This run uses the IHP SG13G2 PDK with a modified .lib file. The gates' delay, capacitance and power values were changed, so the results differ from those of the original IHP SG13G2. The other PDK files (.lef, .gds, wire RC) are unchanged.

**config.mk**
```make
export PLATFORM = ihp-sg13g2
export DESIGN_NAME = calc1_req_driver
export DESIGN_NICKNAME = d
export VERILOG_FILES = /design/src/rtl/calc1_pkg.sv /design/src/rtl/calc1_wait_timer.sv /design/src/rtl/calc1_req_driver.sv
export SDC_FILE = /design/constraint.sdc
export NUM_CORES = 1
export LEC_CHECK = 0
export ABC_CLOCK_PERIOD_IN_PS = 2270
export BUFFER_PORTS_ARGS = -buffer_cell sg13g2_buf_1
export CAP_MARGIN = 25
export CORE_MARGIN = 30
export CORE_UTILIZATION = 47
export CTS_CLUSTER_DIAMETER = 100
export DETAILED_ROUTE_END_ITERATION = 6
export LIB_FILES = /design/modified/sg13g2_stdcell_typ_1p20V_25C.lib
export PLACE_DENSITY = 0.78
export SLEW_MARGIN = 25
export SYNTH_ARGS = -nofsm -noshare
export SYNTH_HDL_FRONTEND = slang
export SYNTH_SLANG_ARGS = --single-unit
```
**constraint.sdc**
```tcl
create_clock -name c_clk -period 2.27 [get_ports c_clk]
set_input_delay 0.3405 -clock c_clk [delete_from_list [all_inputs] [get_ports c_clk]]
set_output_delay 0.3405 -clock c_clk [all_outputs]
set_load 0.01 [all_outputs]
```
**src/rtl/calc1_pkg.sv**
```systemverilog
// ============================================================================
// Module  : calc1_pkg
// Brief   : Shared command/response codes, driver state encoding and data
//           width for the CALC1 request driver.
// Rev     : 1.0  initial release
// ============================================================================
`default_nettype none

package calc1_pkg;

  localparam int DATA_W = 32;
  localparam int CMD_W  = 4;
  localparam int RESP_W = 2;

  // CALC1 command codes
  localparam logic [CMD_W-1:0] CMD_ADD = 4'd1;
  localparam logic [CMD_W-1:0] CMD_SUB = 4'd2;
  localparam logic [CMD_W-1:0] CMD_SHL = 4'd5;
  localparam logic [CMD_W-1:0] CMD_SHR = 4'd6;

  // CALC1 response codes
  localparam logic [RESP_W-1:0] RSP_NONE = 2'd0;
  localparam logic [RESP_W-1:0] RSP_OK   = 2'd1;
  localparam logic [RESP_W-1:0] RSP_ERR  = 2'd2;

  // Driver states
  typedef enum logic [1:0] {
    ST_IDLE     = 2'd0,
    ST_SEND_OP1 = 2'd1,
    ST_SEND_OP2 = 2'd2,
    ST_WAIT_RSP = 2'd3
  } state_e;

endpackage

`default_nettype wire

```
**src/rtl/calc1_wait_timer.sv**
```systemverilog
// ============================================================================
// Module  : calc1_wait_timer
// Brief   : Counts response-wait cycles and flags the last permitted cycle.
// Rev     : 1.0  initial release
// ============================================================================
`default_nettype none

module calc1_wait_timer #(
  parameter int TIMEOUT_CYCLES = 64
) (
  input  logic c_clk,
  input  logic reset,
  input  logic clear,
  input  logic enable,
  output logic expired
);

  // A one-cycle timeout still needs a 1-bit counter
  localparam int CW = (TIMEOUT_CYCLES > 1) ? $clog2(TIMEOUT_CYCLES) : 1;
  localparam logic [CW-1:0] LAST = CW'(TIMEOUT_CYCLES - 1);

  logic [CW-1:0] cnt_q;
  logic [CW-1:0] cnt_d;

  // Clear outside the wait state, advance on each wait cycle without a response
  always_comb begin
    cnt_d = cnt_q;
    if (clear) begin
      cnt_d = '0;
    end else if (enable) begin
      cnt_d = cnt_q + CW'(1);
    end
  end

  // Counter register
  always_ff @(posedge c_clk or posedge reset) begin
    if (reset) begin
      cnt_q <= '0;
    end else begin
      cnt_q <= cnt_d;
    end
  end

  assign expired = (cnt_q == LAST);

endmodule

`default_nettype wire

```
**src/rtl/calc1_req_driver.sv**
```systemverilog
// ============================================================================
// Module  : calc1_req_driver
// Brief   : Accepts one user request, serialises cmd/op1/op2 onto the CALC1
//           port, then waits for a response or a timeout and reports it.
// Rev     : 1.0  initial release
// ============================================================================
`default_nettype none

module calc1_req_driver
  import calc1_pkg::*;
#(
  parameter int TIMEOUT_CYCLES = 64
) (
  input  logic              c_clk,
  input  logic              reset,
  input  logic              req_valid,
  output logic              req_ready,
  input  logic [CMD_W-1:0]  req_cmd,
  input  logic [DATA_W-1:0] req_op1,
  input  logic [DATA_W-1:0] req_op2,
  output logic [CMD_W-1:0]  reqcmd_out,
  output logic [DATA_W-1:0] req_data_out,
  input  logic [RESP_W-1:0] out_resp,
  input  logic [DATA_W-1:0] out_data,
  output logic              rsp_valid,
  output logic [RESP_W-1:0] rsp_code,
  output logic [DATA_W-1:0] rsp_data,
  output logic              rsp_timeout,
  output logic              unexp_rsp
);

  state_e state_q, state_d;

  logic [CMD_W-1:0]  cmd_q, cmd_d;
  logic [DATA_W-1:0] op1_q, op1_d;
  logic [DATA_W-1:0] op2_q, op2_d;
  logic              rsp_valid_q, rsp_valid_d;
  logic [RESP_W-1:0] rsp_code_q, rsp_code_d;
  logic [DATA_W-1:0] rsp_data_q, rsp_data_d;
  logic              rsp_timeout_q, rsp_timeout_d;
  logic              unexp_q, unexp_d;

  logic in_wait;
  logic got_resp;
  logic expired;

  assign in_wait  = (state_q == ST_WAIT_RSP);
  assign got_resp = (out_resp != RSP_NONE);

  calc1_wait_timer #(
    .TIMEOUT_CYCLES(TIMEOUT_CYCLES)
  ) u_wait_timer (
    .c_clk  (c_clk),
    .reset  (reset),
    .clear  (!in_wait),
    .enable (in_wait && !got_resp),
    .expired(expired)
  );

  // State register
  always_ff @(posedge c_clk or posedge reset) begin
    if (reset) begin
      state_q <= ST_IDLE;
    end else begin
      state_q <= state_d;
    end
  end

  // Next-state: fixed op1/op2 beats, then leave WAIT on response or timeout
  always_comb begin
    state_d = state_q;
    case (state_q)
      ST_IDLE:     if (req_valid) state_d = ST_SEND_OP1;
      ST_SEND_OP1: state_d = ST_SEND_OP2;
      ST_SEND_OP2: state_d = ST_WAIT_RSP;
      ST_WAIT_RSP: if (got_resp || expired) state_d = ST_IDLE;
      default:     state_d = ST_IDLE;
    endcase
  end

  // Port outputs decoded from state; ready stays low while reset is held
  always_comb begin
    req_ready    = 1'b0;
    reqcmd_out   = '0;
    req_data_out = '0;
    case (state_q)
      ST_IDLE:     req_ready = !reset;
      ST_SEND_OP1: begin
        reqcmd_out   = cmd_q;
        req_data_out = op1_q;
      end
      ST_SEND_OP2: req_data_out = op2_q;
      default:     ;
    endcase
  end

  // Request latch, completion capture (response beats timeout) and sticky flag
  always_comb begin
    cmd_d         = cmd_q;
    op1_d         = op1_q;
    op2_d         = op2_q;
    rsp_valid_d   = 1'b0;
    rsp_code_d    = rsp_code_q;
    rsp_data_d    = rsp_data_q;
    rsp_timeout_d = rsp_timeout_q;
    unexp_d       = unexp_q | (!in_wait && got_resp);
    if (state_q == ST_IDLE && req_valid) begin
      cmd_d = req_cmd;
      op1_d = req_op1;
      op2_d = req_op2;
    end
    if (in_wait) begin
      if (got_resp) begin
        rsp_valid_d   = 1'b1;
        rsp_code_d    = out_resp;
        rsp_data_d    = out_data;
        rsp_timeout_d = 1'b0;
      end else if (expired) begin
        rsp_valid_d   = 1'b1;
        rsp_code_d    = RSP_NONE;
        rsp_data_d    = '0;
        rsp_timeout_d = 1'b1;
      end
    end
  end

  // Datapath registers
  always_ff @(posedge c_clk or posedge reset) begin
    if (reset) begin
      cmd_q         <= '0;
      op1_q         <= '0;
      op2_q         <= '0;
      rsp_valid_q   <= 1'b0;
      rsp_code_q    <= '0;
      rsp_data_q    <= '0;
      rsp_timeout_q <= 1'b0;
      unexp_q       <= 1'b0;
    end else begin
      cmd_q         <= cmd_d;
      op1_q         <= op1_d;
      op2_q         <= op2_d;
      rsp_valid_q   <= rsp_valid_d;
      rsp_code_q    <= rsp_code_d;
      rsp_data_q    <= rsp_data_d;
      rsp_timeout_q <= rsp_timeout_d;
      unexp_q       <= unexp_d;
    end
  end

  assign rsp_valid   = rsp_valid_q;
  assign rsp_code    = rsp_code_q;
  assign rsp_data    = rsp_data_q;
  assign rsp_timeout = rsp_timeout_q;
  assign unexp_rsp   = unexp_q;

endmodule

`default_nettype wire

```
**ihp-sg13g2_excerpts/config.mk**
```make
# From ihp-sg13g2/config.mk (excerpt)
# A value set with ?= is a default, which the design's own settings replace.
export DONT_USE_CELLS += \
sg13g2_lgcp_1 \
sg13g2_sighold \
sg13g2_slgcp_1 \
sg13g2_dfrbp_2
export MIN_ROUTING_LAYER    ?= Metal2
export MAX_ROUTING_LAYER    ?= Metal5
```
**ihp-sg13g2_excerpts/tech.lef**
```lef
# From ihp-sg13g2/lef/sg13g2_tech.lef (excerpt)
LAYER Metal2
  TYPE ROUTING ;
  DIRECTION VERTICAL ;
  PITCH 0.48 ;
  WIDTH 0.20 ;
END Metal2
LAYER Metal3
  TYPE ROUTING ;
  DIRECTION HORIZONTAL ;
  PITCH 0.42 ;
  WIDTH 0.20 ;
END Metal3
LAYER Metal4
  TYPE ROUTING ;
  DIRECTION VERTICAL ;
  PITCH 0.48 ;
  WIDTH 0.20 ;
END Metal4
LAYER Metal5
  TYPE ROUTING ;
  DIRECTION HORIZONTAL ;
  PITCH 0.42 ;
  WIDTH 0.20 ;
END Metal5
# From ihp-sg13g2/lef/sg13g2_stdcell.lef (excerpt)
SITE CoreSite
  CLASS CORE ;
  SIZE 0.48 BY 3.78 ;
END CoreSite
```
**ihp-sg13g2_excerpts/setRC.tcl**
```tcl
# From ihp-sg13g2/setRC.tcl (excerpt)
# Resistance in kohm and capacitance in pF, per um of wire. Final timing uses extracted values instead.
set_layer_rc -layer Metal2 -resistance 2.53519E-03 -capacitance 1.69121E-04
set_layer_rc -layer Metal3 -resistance 1.54329E-03 -capacitance 1.82832E-04
set_layer_rc -layer Metal4 -resistance 6.31424E-04 -capacitance 1.66454E-04
set_layer_rc -layer Metal5 -resistance 6.84051E-04 -capacitance 8.57431E-05
set_wire_rc -signal -resistance 2.07259E-03 -capacitance 1.73072E-04
set_wire_rc -clock -resistance 2.48603E-03 -capacitance 1.44812E-04
```
**ihp-sg13g2_excerpts/modified/cells.lib**
```liberty
/* Modified .lib (not the original IHP SG13G2 values) */
/* An excerpt, not the whole library; the values are the modified ones that the flow read. Cells:
   for some kinds of gate, the type with the most total area after synthesis (run 1). It also covers
   part of the worst setup path after synthesis (run 1). Some of that path's arcs have their delay
   table, with only the index points near the path's slews and loads. Where several tables fit an
   arc's edges, the slowest sets its delay; tables that set no delay on this path are left out.
   Further tables are examples, with their first few index points only. Everything else is left out.
   */
/* /design/modified/sg13g2_stdcell_typ_1p20V_25C.lib (modified) */
library (sg13g2_stdcell_typ_1p20V_25C) {
  delay_model : table_lookup;
  capacitive_load_unit (1,pf);
  leakage_power_unit : "1pW";
  time_unit : "1ns";
  voltage_unit : "1V";
  nom_voltage : 1.2;
  power_lut_template (POWER_7x7ds1) {
    variable_1 : input_transition_time;
    variable_2 : total_output_net_capacitance;
  }
  lu_table_template (TIMING_DELAY_7x7ds1) {
    variable_1 : input_net_transition;
    variable_2 : total_output_net_capacitance;
  }
  power_lut_template (passive_POWER_7x1ds1) {
    variable_1 : input_transition_time;
  }
  cell (sg13g2_a22oi_1) {
    area : 10.8486;
    cell_leakage_power : 144.42;
    pin (Y) {
      direction : "output";
      function : "!((A1*A2)+(B1*B2))";
      max_capacitance : 0.3;
      timing () {
        related_pin : "A2";
        timing_sense : negative_unate;
        timing_type : combinational;
        when : "(A1 * B1)";
        cell_fall (TIMING_DELAY_7x7ds1) {
          index_1 ("0.0186, 0.0966");
          index_2 ("0.001, 0.0234");
          values ( \
            "0.0522529, 0.15482", \
            "0.0848568, 0.195139" \
          );
        }
      }
    }
    pin (A1) {
      direction : "input";
      capacitance : 0.00285532;
    }
    pin (A2) {
      direction : "input";
      capacitance : 0.00284803;
    }
    pin (B1) {
      direction : "input";
      capacitance : 0.00279484;
    }
    pin (B2) {
      direction : "input";
      capacitance : 0.00277416;
    }
  }
  cell (sg13g2_and2_1) {
    area : 9.072;
    cell_leakage_power : 195.406;
    pin (X) {
      direction : "output";
      function : "(A*B)";
      max_capacitance : 0.3;
      timing () {
        related_pin : "A";
        timing_sense : positive_unate;
        timing_type : combinational;
        cell_rise (TIMING_DELAY_7x7ds1) {
          index_1 ("0.0186, 0.0966, 0.174");
          index_2 ("0.001, 0.0234, 0.039");
          values ( \
            "0.0603307, 0.122925, 0.162694", \
            "0.0896234, 0.153103, 0.192804", \
            "0.108846, 0.173077, 0.212984" \
          );
        }
      }
    }
    pin (A) {
      direction : "input";
      capacitance : 0.00310192;
    }
    pin (B) {
      direction : "input";
      capacitance : 0.00309407;
    }
  }
  cell (sg13g2_buf_1) {
    area : 7.2576;
    pin (X) {
      direction : "output";
      function : "A";
      max_capacitance : 0.3;
      timing () {
        related_pin : "A";
        timing_sense : positive_unate;
        timing_type : combinational;
        cell_rise (TIMING_DELAY_7x7ds1) {
          index_1 ("0.0186, 0.0966");
          index_2 ("0.0234, 0.039");
          values ( \
            "0.126847, 0.17478", \
            "0.164151, 0.212163" \
          );
        }
      }
    }
    pin (A) {
      direction : "input";
      capacitance : 0.00208232;
    }
  }
  cell (sg13g2_buf_16) {
    area : 45.36;
    cell_leakage_power : 1662.47;
    pin (X) {
      direction : "output";
      function : "A";
      max_capacitance : 4.8;
    }
    pin (A) {
      direction : "input";
      capacitance : 0.0156859;
    }
  }
  cell (sg13g2_dfrbpq_1) {
    area : 48.9888;
    cell_leakage_power : 530.937;
    pin (Q) {
      direction : "output";
      function : "IQ";
      max_capacitance : 0.3;
      timing () {
        related_pin : "CLK";
        timing_sense : non_unate;
        timing_type : rising_edge;
        cell_rise (TIMING_DELAY_7x7ds1) {
          index_1 ("0.0186, 0.0966");
          index_2 ("0.001, 0.0234");
          values ( \
            "0.173506, 0.245927", \
            "0.21521, 0.288269" \
          );
        }
      }
    }
    pin (CLK) {
      direction : "input";
      capacitance : 0.00238192;
      internal_power () {
        rise_power (passive_POWER_7x1ds1) {
          index_1 ("0.0186, 0.0966, 0.174");
          values ( \
            "0.0130352, 0.0125794, 0.0126105" \
          );
        }
      }
    }
    pin (D) {
      direction : "input";
      capacitance : 0.00122087;
    }
    pin (RESET_B) {
      direction : "input";
      capacitance : 0.00437453;
    }
    ff (IQ,IQN) {
      clear : "RESET_B'";
      clocked_on : "CLK";
      next_state : "D";
    }
  }
  cell (sg13g2_inv_1) {
    area : 5.4432;
    cell_leakage_power : 64.2633;
    pin (Y) {
      direction : "output";
      function : "!(A)";
      max_capacitance : 0.3;
      timing () {
        related_pin : "A";
        timing_sense : negative_unate;
        timing_type : combinational;
        cell_rise (TIMING_DELAY_7x7ds1) {
          index_1 ("0.0186, 0.0966");
          index_2 ("0.001, 0.0234, 0.039");
          values ( \
            "0.0187139, 0.0772562, 0.116605", \
            "0.0362484, 0.115915, 0.156831" \
          );
        }
      }
    }
    pin (A) {
      direction : "input";
      capacitance : 0.00298215;
    }
  }
  cell (sg13g2_mux2_1) {
    area : 18.144;
    cell_leakage_power : 280.826;
    pin (X) {
      direction : "output";
      function : "(!S*A0)+(S*A1)";
      max_capacitance : 0.3;
      timing () {
        related_pin : "A0";
        timing_sense : positive_unate;
        timing_type : combinational;
        cell_rise (TIMING_DELAY_7x7ds1) {
          index_1 ("0.0186, 0.0966");
          index_2 ("0.001, 0.0234");
          values ( \
            "0.117421, 0.222382", \
            "0.170204, 0.27566" \
          );
        }
      }
      internal_power () {
        related_pin : "S";
        rise_power (POWER_7x7ds1) {
          index_1 ("0.0186, 0.0966, 0.174");
          index_2 ("0.001, 0.0234");
          values ( \
            "0.0104383, 0.010876", \
            "0.0103332, 0.0107487", \
            "0.0102974, 0.0106314" \
          );
        }
      }
    }
    pin (A0) {
      direction : "input";
      capacitance : 0.00322544;
    }
    pin (A1) {
      direction : "input";
      capacitance : 0.00334615;
    }
    pin (S) {
      direction : "input";
      capacitance : 0.00585836;
    }
  }
  cell (sg13g2_nand3_1) {
    area : 9.072;
    cell_leakage_power : 77.5945;
    pin (Y) {
      direction : "output";
      function : "!(A*B*C)";
      max_capacitance : 0.3;
      timing () {
        related_pin : "A";
        timing_sense : negative_unate;
        timing_type : combinational;
        cell_rise (TIMING_DELAY_7x7ds1) {
          index_1 ("0.0186, 0.0966");
          index_2 ("0.001, 0.0234");
          values ( \
            "0.035866, 0.125142", \
            "0.0690119, 0.185315" \
          );
        }
      }
    }
    pin (A) {
      direction : "input";
      capacitance : 0.00345572;
    }
    pin (B) {
      direction : "input";
      capacitance : 0.00361139;
    }
    pin (C) {
      direction : "input";
      capacitance : 0.003575;
    }
  }
  cell (sg13g2_nor2_1) {
    area : 7.2576;
    cell_leakage_power : 104.484;
    pin (Y) {
      direction : "output";
      function : "!(A+B)";
      max_capacitance : 0.3;
    }
    pin (A) {
      direction : "input";
      capacitance : 0.00285824;
    }
    pin (B) {
      direction : "input";
      capacitance : 0.00274392;
    }
  }
  cell (sg13g2_nor2b_1) {
    area : 9.072;
    pin (Y) {
      direction : "output";
      function : "!(A+!B_N)";
      max_capacitance : 0.3;
      timing () {
        related_pin : "B_N";
        timing_sense : positive_unate;
        timing_type : combinational;
        cell_rise (TIMING_DELAY_7x7ds1) {
          index_1 ("0.0186, 0.0966, 0.174");
          index_2 ("0.001, 0.0234");
          values ( \
            "0.0632637, 0.178815", \
            "0.0927775, 0.208547", \
            "0.11175, 0.227679" \
          );
        }
      }
    }
    pin (A) {
      direction : "input";
      capacitance : 0.00274807;
    }
    pin (B_N) {
      direction : "input";
      capacitance : 0.00212997;
    }
  }
  cell (sg13g2_o21ai_1) {
    area : 9.072;
    cell_leakage_power : 122.841;
    pin (Y) {
      direction : "output";
      function : "!((A1+A2)*B1)";
      max_capacitance : 0.3;
      timing () {
        related_pin : "A1";
        timing_sense : negative_unate;
        timing_type : combinational;
        cell_rise (TIMING_DELAY_7x7ds1) {
          index_1 ("0.0186, 0.0966, 0.174");
          index_2 ("0.001, 0.0234");
          values ( \
            "0.0641678, 0.214682", \
            "0.0915344, 0.245791", \
            "0.109329, 0.272414" \
          );
        }
      }
      internal_power () {
        related_pin : "B1";
        rise_power (POWER_7x7ds1) {
          index_1 ("0.0186, 0.0966");
          index_2 ("0.001, 0.0234");
          values ( \
            "0.00131187, 0.00170969", \
            "0.00119306, 0.00152686" \
          );
        }
      }
    }
    pin (A1) {
      direction : "input";
      capacitance : 0.00397843;
    }
    pin (A2) {
      direction : "input";
      capacitance : 0.00394191;
    }
    pin (B1) {
      direction : "input";
      capacitance : 0.00378736;
    }
  }
  cell (sg13g2_or3_2) {
    area : 14.5152;
    cell_leakage_power : 158.458;
    pin (X) {
      direction : "output";
      function : "(A+B+C)";
      max_capacitance : 0.6;
      timing () {
        related_pin : "A";
        timing_sense : positive_unate;
        timing_type : combinational;
        cell_rise (TIMING_DELAY_7x7ds1) {
          index_1 ("0.0186, 0.0966, 0.174");
          index_2 ("0.001, 0.0468, 0.078");
          values ( \
            "0.0923412, 0.183676, 0.238146", \
            "0.146624, 0.238835, 0.293147", \
            "0.185515, 0.280241, 0.334396" \
          );
        }
      }
    }
    pin (A) {
      direction : "input";
      capacitance : 0.00258569;
    }
    pin (B) {
      direction : "input";
      capacitance : 0.00252154;
    }
    pin (C) {
      direction : "input";
      capacitance : 0.00239671;
    }
  }
  cell (sg13g2_xnor2_1) {
    area : 14.5152;
    cell_leakage_power : 149.971;
    pin (Y) {
      direction : "output";
      function : "!(A^B)";
      max_capacitance : 0.3;
      timing () {
        related_pin : "A";
        timing_sense : non_unate;
        timing_type : combinational;
        cell_rise (TIMING_DELAY_7x7ds1) {
          index_1 ("0.0186, 0.0966");
          index_2 ("0.001, 0.0234");
          values ( \
            "0.0538521, 0.184551", \
            "0.0811184, 0.216397" \
          );
        }
      }
    }
    pin (A) {
      direction : "input";
      capacitance : 0.0069148;
    }
    pin (B) {
      direction : "input";
      capacitance : 0.00625862;
    }
  }
}
```
(results with the modified .lib)
=== Yosys cells after proc, flatten, opt, wreduce, memory -nomap -nowiden ===
Cells that the tools add are included.

* Flip-flop bits (word level): 113
* Latch bits: 0
* Bits in writable memories: 0
* ROM bits: 0
* Memories kept: 0

* $add $sub $neg: 1
* Multipliers: 0
* Divide/modulo/power cells: 0
* $lt $le $gt $ge: 0
* Eq/ne operators: 7
* Shifts and indexed selects: 0
* Multiplexer cells: 17
* Bitwise operators: 1
* Reduce and logical (&&, ||, !) cells: 12

{| class="wikitable"
|+ Operators by type and width
! kind !! count
|-
| $mux 32 || 2
|-
| $pmux 32 s2 || 1
|-
| $mux 6 || 2
|-
| $mux 2 || 4
|-
| $pmux 2 s4 || 1
|-
| $add 6x1->6 const B || 1
|-
| $eq 6x6->1 const B || 1
|-
| $mux 1 || 6
|-
| $eq 2x2->1 const B || 2
|-
| $mux 4 || 1
|-
| $ne 2x1->1 const B || 2
|-
| $reduce_and 2->1 || 2
|-
| $reduce_bool 2->1 || 2
|-
| $logic_and 1x1->1 || 3
|-
| $logic_not 1->1 || 3
|-
| $eq 2x1->1 const B || 1
|-
| $logic_not 2->1 || 1
|-
| $ne 2x2->1 const B || 1
|-
| $logic_or 1x1->1 || 1
|-
| $or 1x1->1 || 1
|}

=== Depth between registers and ports, before layout ===
Gate-level depths: netlist (run 1).

* Depth after elaboration: 5
* Mapped depth: 7

=== Modules after synthesis ===
Synthesis (run 1) repeated with hierarchy kept, for this count alone.

* Cell total of the unflattened synthesis: 418
* Area, all modules: 8742.4 um2

{| class="wikitable"
|+ Modules (own cells, without submodules)
! module !! instances !! cells each !! area each (um2) !! sequential area each (um2)
|-
| calc1_req_driver || 1 || 390 || 8228.9 || 5241.8
|-
| calc1_wait_timer || 1 || 28 || 513.5 || 293.9
|}

=== Worst setup path before layout (run 1) ===
OpenSTA, ideal clock, no wires.

* Kind: flip-flop to output port
* Start: register state_q[0]
* End: output req_data_out[25]
* Arrival: 0.794 ns
* Required time: 1.929 ns
* Path slack: 1.135 ns
* Cell stages (with the launch flop): 7
* Buffers on the path: 3
* Path through: dfrbpq_1 -> buf_8 -> nor2b_1 -> buf_1 -> buf_2 -> a22oi_1 -> inv_1

* Longest elaborated chain between the ends: 2

{| class="wikitable"
|+ Ends and longest elaborated chain
! what !! line !! RTL
|-
| start: declaration || calc1_req_driver.sv:32 || <nowiki>state_e state_q, state_d;</nowiki>
|-
| start signal: assignment || calc1_req_driver.sv:65 || <nowiki>state_q <= state_d;</nowiki>
|-
| $eq 2x2->1 or $eq 2x1->1 (tied branches) || calc1_req_driver.sv:86 || <nowiki>case (state_q)</nowiki>
|-
| $pmux 32 s2 (*) || calc1_req_driver.sv:86 ||
|-
| end: declaration || calc1_req_driver.sv:22 || <nowiki>output logic [DATA_W-1:0] req_data_out,</nowiki>
|}

Every way passes the cells marked *; elsewhere a longest branch is shown, timed or not.

=== Final worst setup path (run 1) ===
* Start: register state_q[0]
* End: output req_data_out[16]

The elaborated chain is that of the path after synthesis.

=== The excerpt's cells in the synthesized netlist (run 1) ===
{| class="wikitable"
|+ Instances and area
! cell !! count !! total area (um2)
|-
| dfrbpq_1 || 113 || 5535.7
|-
| mux2_1 || 71 || 1288.2
|-
| o21ai_1 || 70 || 635.0
|-
| a22oi_1 || 32 || 347.2
|-
| buf_16 || 7 || 317.5
|-
| nand3_1 || 32 || 290.3
|-
| inv_1 || 38 || 206.8
|-
| and2_1 || 7 || 63.5
|-
| nor2_1 || 8 || 58.1
|-
| buf_1 || 7 || 50.8
|-
| nor2b_1 || 2 || 18.1
|-
| or3_2 || 1 || 14.5
|-
| xnor2_1 || 1 || 14.5
|-
| other types (17) || 54 || 629.6
|-
| all cells || 443 || 9470.0
|}

=== Slew, load and delay along the worst setup path after synthesis (run 1) ===
OpenSTA, ideal clock, no wires.

* Kind: flip-flop to output port
* Launch clock arrival: 0.0000 ns

{| class="wikitable"
|+ Arc by arc
! cell !! arc !! edges !! input slew (ns) !! fanout !! output load (pF) !! cell delay (ns)
|-
| dfrbpq_1 || CLK -> Q || rise -> rise || 0.0000 || 1 || 0.0080 || 0.1862
|-
| buf_8 || A -> X || rise -> rise || 0.0489 || 9 || 0.0290 || 0.0898
|-
| nor2b_1 || B_N -> Y || rise -> rise || 0.0322 || 1 || 0.0021 || 0.0741
|-
| buf_1 || A -> X || rise -> rise || 0.0344 || 9 || 0.0247 || 0.1385
|-
| buf_2 || A -> X || rise -> rise || 0.1199 || 10 || 0.0300 || 0.1608
|-
| a22oi_1 || A2 -> Y || rise -> fall || 0.0810 || 1 || 0.0029 || 0.0877
|-
| inv_1 || A -> Y || fall -> rise || 0.0631 || 1 || 0.0100 || 0.0571
|}

* Arrival: 0.7942 ns
* Required time: 1.9295 ns
* Path slack: 1.1354 ns

(results with the modified .lib)
==> results by stage, run 1 <==
Outcome:
- The run finished, with violations left.
- The final reports fail on max-fanout violations.

Route:
- The count of TritonRoute iterations in the first routing pass is 4.
- After detailed routing, the average wire length per cell comes to about 32 um.
- The DRC violation count after routing is 0.
- The final route contains 4243 vias.
- The mean number of vias per cell is 5.91.
- The overall routed net length is 23.0 mm.
- The detailed router finished its first iteration with 216 violations.
- The count of nets left with antenna violations once routing finished came out at 0.

Cells and area:
- The share of cells above drive strength 1 is about a tenth.
- The layout net count is 810.
- After routing the design area is 0.0122 mm^2.
- The library cell used most frequently in the layout, excluding fill and tap cells, is buf_1.
- The library cells used most frequently in the layout, excluding fill and tap cells, are buf_1 (245), dfrbpq_1 (113), mux2_1 (71).
- 0 antenna diodes ended up in the layout.
- The layout-stage area growth over the synthesis result is 29.3%.

Synth:
- When the netlist entered floorplanning its net count stood at 548.
- For this run, the number of Yosys warnings is 1.
- The leading register cell type out of synthesis is dfrbpq_1.
- The share of the yosys chip area belonging to registers is 58.5%.
- The distinct cell type count after synthesis is 30.
- Counting flops and latches in the post-synthesis netlist gives around 110.
- The gate count of the mapped netlist is 443.
- The cell area after synthesis is roughly 0.0095 mm^2.
- The mean instance size in the synthesized netlist is about 21 um^2.

Clock network:
- The tree is rooted in a buf_8.
- The H-tree depth reported by CTS is 5.
- The number of gates resized after CTS was 0.
- TritonCTS built the clock tree.
- In this run the deepest clock path goes through 3 buffers.
- The post-CTS setup buffer count is 0.
- For this design, the CTS-stage hold fixing added 0 buffers.
- Buffers inserted during clock tree synthesis total 49.
- The count of clock tree sinks is 113.
- At the later pin of the worst-skew pair, clock insertion delay measures 0.39 ns.
- The clock-pin slew reported for the worst setup and hold paths after clock tree synthesis is 0.02 ns.

Placed design:
- The post-place instance area is roughly 0.011 mm^2.
- The number of port buffers is 178.
- The half-perimeter wire length after detailed placement is 18.2 mm.
- The last weighted congestion value of the routability-driven placer is about 0.60.

STA:
- For this run, the top clock speed supported by timing is 508 MHz.
- The transition time at the pin with the least slew margin is 0.331 ns.
- Setup repair after global routing left no endpoint under its margin.
- The tightest hold margin is 0.142 ns.
- The number of max-fanout violations in the final report is 1.
- The worst max-slew margin expressed relative to the limit is slightly below 90%.
- The final-report max-slew violation count is 0.
- Subtracting the final worst setup slack from the clock period gives 1.97 ns.
- For the final database, setup skew stands at 0.00434 ns.
- Setup violations remaining at the end of the flow were counted as 0.
- The sum of negative setup slack is 0 ns.
- The final hold violation count was 0.
- The share of the cycle needed by the critical path after routing is 86.8%.

Critical path:
- The signal on the critical path passes through buf_1 > nor2b_1 > buf_1 > a22oi_1 > inv_1 > buf_1.
- The sum of buffers and inverters on the critical path is 4.
- The worst setup path is of the reg -> out kind.
- The maximum net fanout on the critical path is 8.
- The cell type group with the largest total delay on the critical path is buffers and inverters.
- The critical-path cell with the highest stage delay is nor2b_1.
- For this run, the slowest stage of the critical path takes around 0.33 ns.
- STA classifies the critical path endpoint as a primary output.
- At the worst endpoint, the required time is roughly 1.9 ns.
- The kind of launch point of the worst setup path is a flip-flop.
- Among the stages of the critical path, the cell type that occurs most often is buf_1.
- At the worst endpoint, the arrival time is 1.63 ns.

Global routing:
- The initial antenna violation count is 0.
- The via count of the first global-routing pass came to 4461.
- The first global-routing pass estimated between 30 and 40 mm of wire.
- Entering global routing, the biggest net connects 17 pins.
- The overall track demand over capacity in global routing is 7.40%.
- The final global-route overflow total is 0.

Die:
- The count of standard-cell rows is 37.
- The floorplan step defined a die boundary enclosing 0.0408 mm^2.
- 179 I/O pins were placed.
- The total area inside the core boundary comes to 0.0198 mm^2.
- Measured along the x axis, the die boundary spans 202 um.
- The initial cell density of the core is a little under half.
- Tap insertion was completed with 0 tapcells.
- The die is around 200 um tall.

Flow run:
- The reported max-cap violation count is 0.

Power:
- The worst IR drop on VDD is 5.97 mV.
- The leakage power of the design is approximately 630 nW.
- For this design the ratio of total power to cell area is 777 mW/mm^2.

Min path:
- The min-delay analysis places its worst path in the category in -> reg.
## tightest hold or removal path, cell delays in order
cell,delay (ns)
buf_1,0.06
nand3_1,0.05
o21ai_1,0.04
## through the flow
step / total power [mW] / std cells / util, % / setup slack (ns)
global route: 9.95 / 718 / 61.8 / 0.115
global placement: 7.00 / 654 / 53.5 / 0.722
CTS: 9.58 / 718 / 61.8 / 0.252
detailed placement: 7.09 / 654 / 53.5 / 0.660
floorplan: 6.41 / 443 / - / 0.141
finish: 9.52 / 718 / 61.8 / 0.300
## cells by family (layout without fill, tap and decap cells)
| group | Yosys count | in the layout | synth area share (%) |
|---|---|---|---|
| xor gates and xnor gates | 1 | 1 | 0.153 |
| and+or+nand+nor | 72 | 72 | 6.99 |
| DFF | 113 | 113 | 58.5 |
| buffers and inverters | 78 | 353 | 9.75 |
| muxes | 71 | 71 | 13.6 |
| AOI/OAI and AO/OA | 108 | 108 | 11.0 |
## final cells by class
type,instances,area (um^2)
multi-input cells,252,3010
repair buffers,251,1850
flip-flops and latches,113,5540
fillers,981,7560
clock buffers,64,1640
inverters,38,207
## flip-flops by register name (all words and copies together) (netlist names), 2 cells and up
name and flops:
u_wait_timer.cnt_q 6, rsp_data 32, op1_q 32, rsp_code 2, cmd_q 4, op2_q 32
state_q 2
## cell usage after synthesis (2+ instances only)
cell | n | area (um^2)
nand4_1 | 2 | 21.8
buf_4 | 2 | 29.0
nor2_1 | 8 | 58.1
nor3_1 | 4 | 36.3
a22oi_1 | 32 | 347
nand2b_1 | 3 | 27.2
buf_16 | 7 | 318
nor2b_1 | 2 | 18.1
nand3_1 | 32 | 290
o21ai_1 | 70 | 635
and3_1 | 2 | 25.4
buf_8 | 7 | 165
and2_1 | 7 | 63.5
mux2_1 | 71 | 1290
nand2_1 | 5 | 36.3
dfrbpq_1 | 113 | 5540
inv_1 | 38 | 207
a21oi_1 | 4 | 36.3
buf_1 | 7 | 50.8
buf_2 | 17 | 154
## path summary, 6_finish.rpt
path / start / to / slack (ns) / depth (start not counted)
setup / recovery: state_q[0] / req_data_out[16] / 0.30 / 6
max in group asynchronous: reset / rsp_data[15] / 1.44 / 5
min in group asynchronous: reset / rsp_code[1] / 0.41 / 3
hold reg to reg: unexp_rsp / unexp_rsp / 0.31 / 1
hold / removal: out_data[9] / rsp_data[9] / 0.14 / 3
setup reg to reg: state_q[1] / rsp_data[14] / 0.63 / 7
## report_power, final
group	switching [mW]	internal (mW)
Clock	0.750	1.70
Sequential	0.339	4.67
Combinational	1.14	0.915
## routing by layer
layer,up-vias,wire [um],track usage [%]
Metal3,74,11100,12.6
Metal4,0,380,0
Metal2,1986,11500,17.4
Metal5,-,0,0
Metal1,2183,-,-
No activity file was read; power rests on OpenSTA's default activity.
==> run 2, diff against run 1 <==
--- a/config.mk
+++ b/config.mk
@@ -14,6 +14,8 @@
 export DETAILED_ROUTE_END_ITERATION = 6
 export LIB_FILES = /design/modified/sg13g2_stdcell_typ_1p20V_25C.lib
 export PLACE_DENSITY = 0.78
+export RECOVER_POWER = 100
+export REMOVE_ABC_BUFFERS = 1
 export SLEW_MARGIN = 25
 export SYNTH_ARGS = -nofsm -noshare
 export SYNTH_HDL_FRONTEND = slang
(results with the modified .lib)
==> results by stage, run 2 (synthesis results as in run 1) <==
Outcome:
- Status: complete, but fails checks (unchanged).
- Violations in the final reports: max-fanout violations (unchanged).

Placed design:
- The half-perimeter wire length after detailed placement is 18.3 mm (was 18.2 mm).
- The last weighted congestion value of the routability-driven placer is 0.615 (was 0.602).
- The post-place instance area is 0.0106 mm^2 (about the same).
- The number of port buffers is 178 (unchanged).
- The worst slack at placement was 0.695 ns (was 0.660 ns).

Critical path:
- The critical path startpoint is state_q[0] (unchanged).
- Crit path cell chain: nor2b_1 > buf_1 > buf_1 > a22oi_1 > inv_1 > buf_1 (was buf_1 > nor2b_1 > buf_1 > a22oi_1 > inv_1 > buf_1).
- The cell with the most instances on the worst path is buf_1 (unchanged).
- The required time of the worst setup path is 1.93 ns (about the same).
- The kind of end point of the critical path is a primary output (unchanged).
- The startpoint of the worst register-to-register path is state_q[1] (unchanged).
- The maximum net fanout on the critical path was 8 (unchanged).
- The critical setup path kind is reg -> out (unchanged).
- The critical-path cell with the highest stage delay is nor2b_1 (unchanged).
- The setup slack of the worst register-to-register path is 0.55 ns (was 0.63 ns).
- The cell count of the worst reg-to-reg path was 7 (unchanged).
- The biggest cell delay along the critical path was 0.27 ns (was 0.33 ns).
- The endpoint of the worst-slack reg-to-reg timing path is rsp_data[8] (was rsp_data[14]).
- The capture point of the worst path is req_data_out[3] (was req_data_out[16]).
- The endpoint arrival time on the critical path is 1.63 ns (about the same).
- The kind of launch point of the worst setup path is a flip-flop (unchanged).

Cells and area:
- The layout-stage area growth over the synthesis result was 28.9% (was 29.3%).
- The share of cells above drive strength 1 is 9.18% (was 10.4%).
- The count of inserted antenna diode cells is 0 (unchanged).
- Commonest non-fill, non-tap cells in the layout: buf_1 (252), dfrbpq_1 (113), mux2_1 (71) (was buf_1 (245), dfrbpq_1 (113), mux2_1 (71)).
- The leading cell type in the layout, fill and taps excluded is buf_1 (unchanged).
- The utilization after layout is 61.6% (was 61.8%).
- The layout net count is 811 (was 810).
- The post-route standard cell area excluding fillers is 0.0122 mm^2 (about the same).

Global routing:
- The first-pass GRT wire length is 34.5 mm (was 34.1 mm).
- The via count of the first global-routing pass is 4503 (was 4461).
- The largest net degree at the start of global routing is 17 (unchanged).
- The final global-route overflow total is 0 (unchanged).
- The overall track demand over capacity in global routing is 7.53% (was 7.40%).
- The initial antenna violation count came to 0 (unchanged).

Route:
- The length of routed Metal3 wiring was 11.8 mm (was 11.1 mm).
- The total vias in the final route is 4261 (was 4243).
- The detailed-routed wire length on Metal4 came to 262 um (was 380 um).
- The Metal2 routed wirelength after detailed routing came to 11.3 mm (was 11.5 mm).
- The remaining antenna violation count after routing is 0 (unchanged).
- The average routed wire per standard cell came to 32.5 um (was 32.1 um).
- The mean number of vias per cell is 5.93 (was 5.91).
- The DRC violation count after routing is 0 (unchanged).
- The initial DRC count was 246 (was 216).
- The overall routed net length came to 23.4 mm (was 23.0 mm).
- The count of TritonRoute iterations in the first routing pass is 5 (was 4).

STA:
- The transition time at the pin with the least slew margin is 0.369 ns (was 0.331 ns).
- The highest attainable clock frequency is 507 MHz (was 508 MHz).
- The minimum clock period after layout was 1.97 ns (about the same).
- The worst max-slew margin expressed relative to the limit is 85.3% (was 86.8%).
- The worst clock skew is 0.0116 ns (was 0.00434 ns).
- The number of max-fanout violations in the final report is 1 (unchanged).
- The final-report max-slew violation count came to 0 (unchanged).
- RSZ-0062 raised after global routing: no (unchanged).
- The worst setup slack after layout came to 0.299 ns (was 0.300 ns).
- The final hold violation count is 0 (unchanged).
- The share of the cycle needed by the critical path after routing is 86.8% (about the same).
- The total setup violations reported at the end of the flow came to 0 (unchanged).

Clock network:
- The number of buffers created by CTS is 49 (unchanged).
- The post-CTS resize count is 0 (unchanged).
- The hold buffer count at cts is 0 (unchanged).
- The post-CTS setup buffer count is 0 (unchanged).
- The clock latency of the later-clocked register in the worst-skew pair is 0.39 ns (about the same).
- The H-tree depth reported by CTS came to 5 (unchanged).
- The clock tree from TritonCTS is done (unchanged).
- The number of buffers on the longest clock path is 3 (unchanged).
- The count of clock tree sinks is 113 (unchanged).
- The clock-pin slew reported for the worst setup and hold paths after clock tree synthesis came to 0.03 ns (was 0.02 ns).
- The root buffer cell is buf_8 (unchanged).

Die:
- The placeable core region is 0.0198 mm^2 (unchanged).
- The I/O pin count came to 179 (unchanged).
- The count of standard-cell rows is 37 (unchanged).
- The initial cell density of the core came to 47.8% (unchanged).
- The width of the die is 202 um (unchanged).
- The area enclosed by the die boundary is 0.0408 mm^2 (unchanged).
- The vertical extent of the die is 202 um (unchanged).
- The number of tap cells inserted is 0 (unchanged).

Min path:
- The kind of path behind the tightest hold check is in -> reg (unchanged).

Power:
- The worst IR drop on VDD is 4.02 mV (was 5.97 mV).
- The leakage power of the design is 632 nW (was 627 nW).
- The total power draw was 9.56 mW (was 9.52 mW).
- The total power per unit cell area is 783 mW/mm^2 (was 777 mW/mm^2).

Flow run:
- The reported max-cap violation count is 0 (unchanged).
==> run 2: changes by cell type in the layout (fill, tap and decap cells not counted) <==
cell,change
buf_1,+7
buf_2,-5
buf_8,-1
nand2_1,+1
nand2_2,-1
nor2_1,+1
nor2_2,-1
nor3_1,+1
nor3_2,-1
==> run 2: power by group <==
part / switching, mW / total, mW / internal (mW)
sequential: 0.338 / 5.00 / 4.67
combinational: 1.18 / 2.08 / 0.904
clock: 0.768 / 2.47 / 1.70
total: 2.29 / 9.56 / 7.27
==> run 2: worst min-delay path by stage <==
stage | slack [ns] | depth (start not counted) | end | from
final | 0.15 | 3 | rsp_data[30] | out_data[30]
after floorplan | 0.32 | 1 | unexp_rsp | unexp_rsp
after detailed placement | 0.31 | 1 | unexp_rsp | unexp_rsp
after global routing | 0.14 | 3 | rsp_data[18] | out_data[18]
after CTS | 0.13 | 3 | rsp_data[30] | out_data[30]
after global placement | 0.30 | 1 | unexp_rsp | unexp_rsp
==> run 2: through the flow <==
step | cells | hold WS, ns | TNS [ns]
final | 719 | 0.148 | 0
after global routing | 719 | 0.138 | 0
after CTS | 719 | 0.131 | 0
after detailed placement | 655 | 0.306 | 0
after global placement | 655 | 0.302 | 0
after floorplan | 403 | 0.322 | -7.52
==> run 2: layout make-up <==
class                   instances  area, um^2
inverters                      38         207
flip-flops and latches        113        5540
multi-input cells             252        3000
clock buffers                  64        1640
fillers                       950        7600
repair buffers                252        1830
==> run 2: routing by layer <==
| layer | part of all wire [%] | global-route usage (%) | vias up |
|---|---|---|---|
| Metal5 | 0.026 | 0 | - |
| Metal4 | 1.1 | 0.0424 | 4 |
| Metal3 | 50 | 13.3 | 52 |
| Metal2 | 48 | 17.2 | 2025 |
| Metal1 | - | - | 2180 |
==> run 2: worst max-delay path, delay by kind of cell (launching register included) <==
family / cells / cell delay, ns
buf+inv: 4 / 0.65
simple gates: 1 / 0.27
compound gates: 1 / 0.13
flops: 1 / 0.19
==> run 3, diff against run 2 <==
--- a/config.mk
+++ b/config.mk
@@ -9,7 +9,7 @@
 export BUFFER_PORTS_ARGS = -buffer_cell sg13g2_buf_1
 export CAP_MARGIN = 25
 export CORE_MARGIN = 30
-export CORE_UTILIZATION = 47
+export CORE_UTILIZATION = 46
 export CTS_CLUSTER_DIAMETER = 100
 export DETAILED_ROUTE_END_ITERATION = 6
 export LIB_FILES = /design/modified/sg13g2_stdcell_typ_1p20V_25C.lib
@@ -19,4 +19,5 @@
 export SLEW_MARGIN = 25
 export SYNTH_ARGS = -nofsm -noshare
 export SYNTH_HDL_FRONTEND = slang
+export SYNTH_HIERARCHICAL = 1
 export SYNTH_SLANG_ARGS = --single-unit
(results with the modified .lib)
==> results by stage, run 3 <==
Synth:
- The mean instance size in the synthesized netlist came to 20.9 um^2 (was 21.4 um^2).
- The flop and latch count out of synthesis came to 113 (unchanged).
- The leading register cell type out of synthesis is dfrbpq_1 (unchanged).
- The largest area contributor in the synthesized netlist is dfrbpq_1 (unchanged).
- The area share of the leading cell type in the synthesized netlist was 63.3% (was 58.5%).
- The post-synthesis mux area share is 14.1% (was 13.6%).
- The compound-cell area share of the yosys netlist is 8.43% (was 11.0%).
- The cell area after synthesis is 0.00874 mm^2 (was 0.00947 mm^2).
- The distinct cell type count after synthesis is 24 (was 30).
- The gate count of the mapped netlist was 418 (was 443).
- The basic-gate share of the synthesized area counting and, or, nand and nor cells is 6.50% (was 6.99%).
- The most frequent cell after synthesis is dfrbpq_1 (unchanged).
- The total number of yosys warnings is 4 (was 1).
- Biggest area contributors in the synthesized netlist: dfrbpq_1 (63%), mux2_1 (14%), inv_1 (4.3%) (was dfrbpq_1 (58%), mux2_1 (14%), o21ai_1 (6.7%)).
- The largest family of logic cells by synthesized area is multiplexers (unchanged).
- The share of the yosys chip area belonging to registers is 63.3% (was 58.5%).
- The xor and xnor fraction of the mapped netlist area is 0.664% (was 0.153%).
- Top post-synthesis cells by count: dfrbpq_1 (113), inv_1 (69), mux2_1 (68), o21ai_1 (37), nand3_1 (33) (was dfrbpq_1 (113), mux2_1 (71), o21ai_1 (70), inv_1 (38)).

Placed design:
- The half-perimeter wire length after detailed placement is 17.5 mm (was 18.3 mm).
- The post-place instance area came to 0.0102 mm^2 (was 0.0106 mm^2).
- The number of port buffers is 178 (unchanged).
- The number of placed instances, taps included is 628 (was 655).
- The last weighted congestion value of the routability-driven placer is 0.607 (was 0.615).

Critical path:
- The cell count of the worst reg-to-reg path is 7 (unchanged).
- The startpoint of the worst register-to-register path is u_wait_timer/cnt_q[1] (was state_q[1]).
- The maximum net fanout on the critical path was 8 (unchanged).
- The kind of launch point of the worst setup path is a flip-flop (unchanged).
- The required time of the worst setup path is 1.93 ns (about the same).
- The endpoint arrival time on the critical path is 1.67 ns (was 1.63 ns).
- The critical setup path kind is reg -> out (unchanged).
- The setup slack of the worst register-to-register path was 0.64 ns (was 0.55 ns).
- The kind of end point of the critical path is a primary output (unchanged).
- The endpoint of the worst-slack reg-to-reg timing path is rsp_data[24] (was rsp_data[8]).

Flow run:
- The reported max-cap violation count is 0 (unchanged).

Die:
- The placeable core region is 0.0187 mm^2 (was 0.0198 mm^2).
- The initial cell density of the core is 46.8% (was 47.8%).
- The vertical extent of the die was 198 um (was 202 um).
- The number of tap cells inserted is 0 (unchanged).
- The area enclosed by the die boundary is 0.0392 mm^2 (was 0.0408 mm^2).
- The count of standard-cell rows is 36 (was 37).
- The I/O pin count is 179 (unchanged).
- The width of the die is 198 um (was 202 um).

Power:
- The leakage power of the design is 586 nW (was 632 nW).
- The sequential share of power is 59.2% (was 52.4%).
- The switching power total was 1.96 mW (was 2.29 mW).
- The total power per unit cell area is 751 mW/mm^2 (was 783 mW/mm^2).
- The power share of the clock group is 17.5% (was 25.8%).
- The net switching fraction of the power is 23.3% (was 23.9%).
- The total internal power is 6.46 mW (was 7.27 mW).
- The proportion of power drawn by combinational gates is 23.4% (was 21.8%).
- The worst IR drop on VDD was 8.57 mV (was 4.02 mV).

Route:
- The detailed-routed wire length on Metal4 was 181 um (was 262 um).
- The mean number of vias per cell is 5.60 (was 5.93).
- The Metal2 routed wirelength after detailed routing is 10.0 mm (was 11.3 mm).
- The overall routed net length is 21.5 mm (was 23.4 mm).
- The length of routed Metal3 wiring is 11.3 mm (was 11.8 mm).
- The total vias in the final route is 3873 (was 4261).
- The remaining antenna violation count after routing is 0 (unchanged).
- The DRC violation count after routing is 0 (unchanged).
- The initial DRC count is 150 (was 246).
- The count of TritonRoute iterations in the first routing pass came to 4 (was 5).
- The average routed wire per standard cell is 31.1 um (was 32.5 um).

STA:
- The sum of negative setup slack is 0 ns (unchanged).
- RSZ-0062 raised after global routing: no (unchanged).
- The final-report max-slew violation count was 0 (unchanged).
- The minimum clock period after layout came to 2.01 ns (was 1.97 ns).
- The transition time at the pin with the least slew margin is 0.282 ns (was 0.369 ns).
- The worst clock skew was 0.00631 ns (was 0.0116 ns).
- The share of the cycle needed by the critical path after routing is 88.4% (was 86.8%).
- The final hold violation count is 0 (unchanged).
- The total setup violations reported at the end of the flow is 0 (unchanged).
- The highest attainable clock frequency was 499 MHz (was 507 MHz).
- The worst max-slew margin expressed relative to the limit is 88.7% (was 85.3%).
- The number of max-fanout violations in the final report is 1 (unchanged).

Min path:
- The hold path depth is 3 (unchanged).
- The startpoint of the most critical hold path is out_data[16] (was out_data[30]).
- The kind of path behind the tightest hold check is in -> reg (unchanged).
- The worst hold endpoint is rsp_data[16] (was rsp_data[30]).

Global routing:
- The initial antenna violation count came to 0 (unchanged).
- The final global-route overflow total is 0 (unchanged).
- The via count of the first global-routing pass is 4288 (was 4503).
- The first-pass GRT wire length came to 31.5 mm (was 34.5 mm).
- The overall track demand over capacity in global routing came to 7.29% (was 7.53%).
- The largest net degree at the start of global routing was 17 (unchanged).

Clock network:
- The clock-pin slew reported for the worst setup and hold paths after clock tree synthesis was 0.04 ns (was 0.03 ns).
- The count of clock tree sinks was 113 (unchanged).
- The hold buffer count at cts was 0 (unchanged).
- The number of buffers created by CTS is 49 (unchanged).
- The H-tree depth reported by CTS is 5 (unchanged).
- The root buffer cell was buf_4 (was buf_8).
- The clock latency of the later-clocked register in the worst-skew pair is 0.46 ns (was 0.39 ns).
- The post-CTS resize count came to 0 (unchanged).
- The number of buffers on the longest clock path is 3 (unchanged).
- The post-CTS setup buffer count was 0 (unchanged).
- The clock tree from TritonCTS is done (unchanged).

Cells and area:
- Commonest non-fill, non-tap cells in the layout: buf_1 (235), dfrbpq_1 (113), inv_1 (69) (was buf_1 (252), dfrbpq_1 (113), mux2_1 (71)).
- The layout net count is 784 (was 811).
- The post-route standard cell area excluding fillers is 0.0112 mm^2 (was 0.0122 mm^2).
- The layout-stage area growth over the synthesis result is 28.2% (was 28.9%).
- The share of cells above drive strength 1 is 9.68% (was 9.18%).
- The non-filler instance count after layout is 692 (was 719).
- The leading cell type in the layout, fill and taps excluded was buf_1 (unchanged).
- The count of inserted antenna diode cells is 0 (unchanged).
- The fill cell instance count of the final layout was 971 (was 950).

Outcome:
- Status: complete, but fails checks (unchanged).
- Violations in the final reports: max-fanout violations (unchanged).
==> run 3: cell types whose count changed after synthesis, moves of 3 or more <==
cell and delta:
buf_8 -7, buf_16 -7, mux2_1 -3, inv_1 +31, xor2_1 +3, buf_1 +6, nand2b_1 -3, o21ai_1 -33
buf_2 -8
==> run 3: power by group through the flow <==
stage                     logic [mW]  registers [mW]  clock network [mW]
after floorplan                 1.28            4.99                   0
after global placement          1.94            4.99                   0
after detailed placement        1.98            5.03                   0
after CTS                       2.01            4.99                1.49
after global routing            2.18            5.05                1.60
final                           1.97            4.98                1.47
==> run 3: layout make-up <==
type | count | area [um^2] | share of cell area [%]
sequential | 113 | 5540 | 49.4
multi-input combinational | 210 | 2590 | 23.1
timing repair buffer | 236 | 1710 | 15.3
clock buffer | 64 | 992 | 8.85
inverter | 69 | 376 | 3.35
==> run 3: stage by stage <==
step           setup WS (ns)  power, mW  hold WS, ns  utilization (%)
2_1_floorplan         0.0750       6.26        0.316                -
3_3_place_gp           0.623       6.93        0.301             54.7
3_5_place_dp           0.606       7.01        0.303             54.7
4_1_cts                0.109       8.49       0.0634             60.1
5_1_grt               0.0995       8.84       0.0472             60.0
6_report               0.264       8.42       0.0802             60.0
==> run 3: critical path: stages, from the launching register on <==
cell and delay [ns]:
dfrbpq_1 0.26, nor2b_2 0.21, buf_1 0.21, buf_1 0.22
a22oi_1 0.14, inv_1 0.04, buf_1 0.11
==> run 3: metal layers <==
layer / vias to the layer above / track usage [%] / part of all wire [%]
Metal1: 2046 / - / -
Metal2: 1771 / 15.8 / 47
Metal3: 50 / 13.6 / 52
Metal4: 6 / 0.0113 / 0.84
Metal5: - / 0 / 0.27
==> run 3: how the worst max path moves through the flow <==
stage | start | endpoint | depth (start not counted)
floorplan | req_valid | cmd_q[0] | 2
global placement | state_q[0] | req_data_out[0] | 6
detailed placement | out_resp[0] | rsp_data[25] | 7
CTS | state_q[0] | req_data_out[31] | 6
global route | state_q[0] | req_data_out[7] | 6
finish | state_q[0] | req_data_out[7] | 6
==> run 3: logic make-up (layout without fill, tap and decap cells) <==
logic type	after synthesis	in the layout
AND/OR/NAND/NOR	64	64
multiplexers	68	68
buffers and inverters	95	369
flip-flops	113	113
AO/OA/AOI/OAI	74	74
XOR/XNOR	4	4
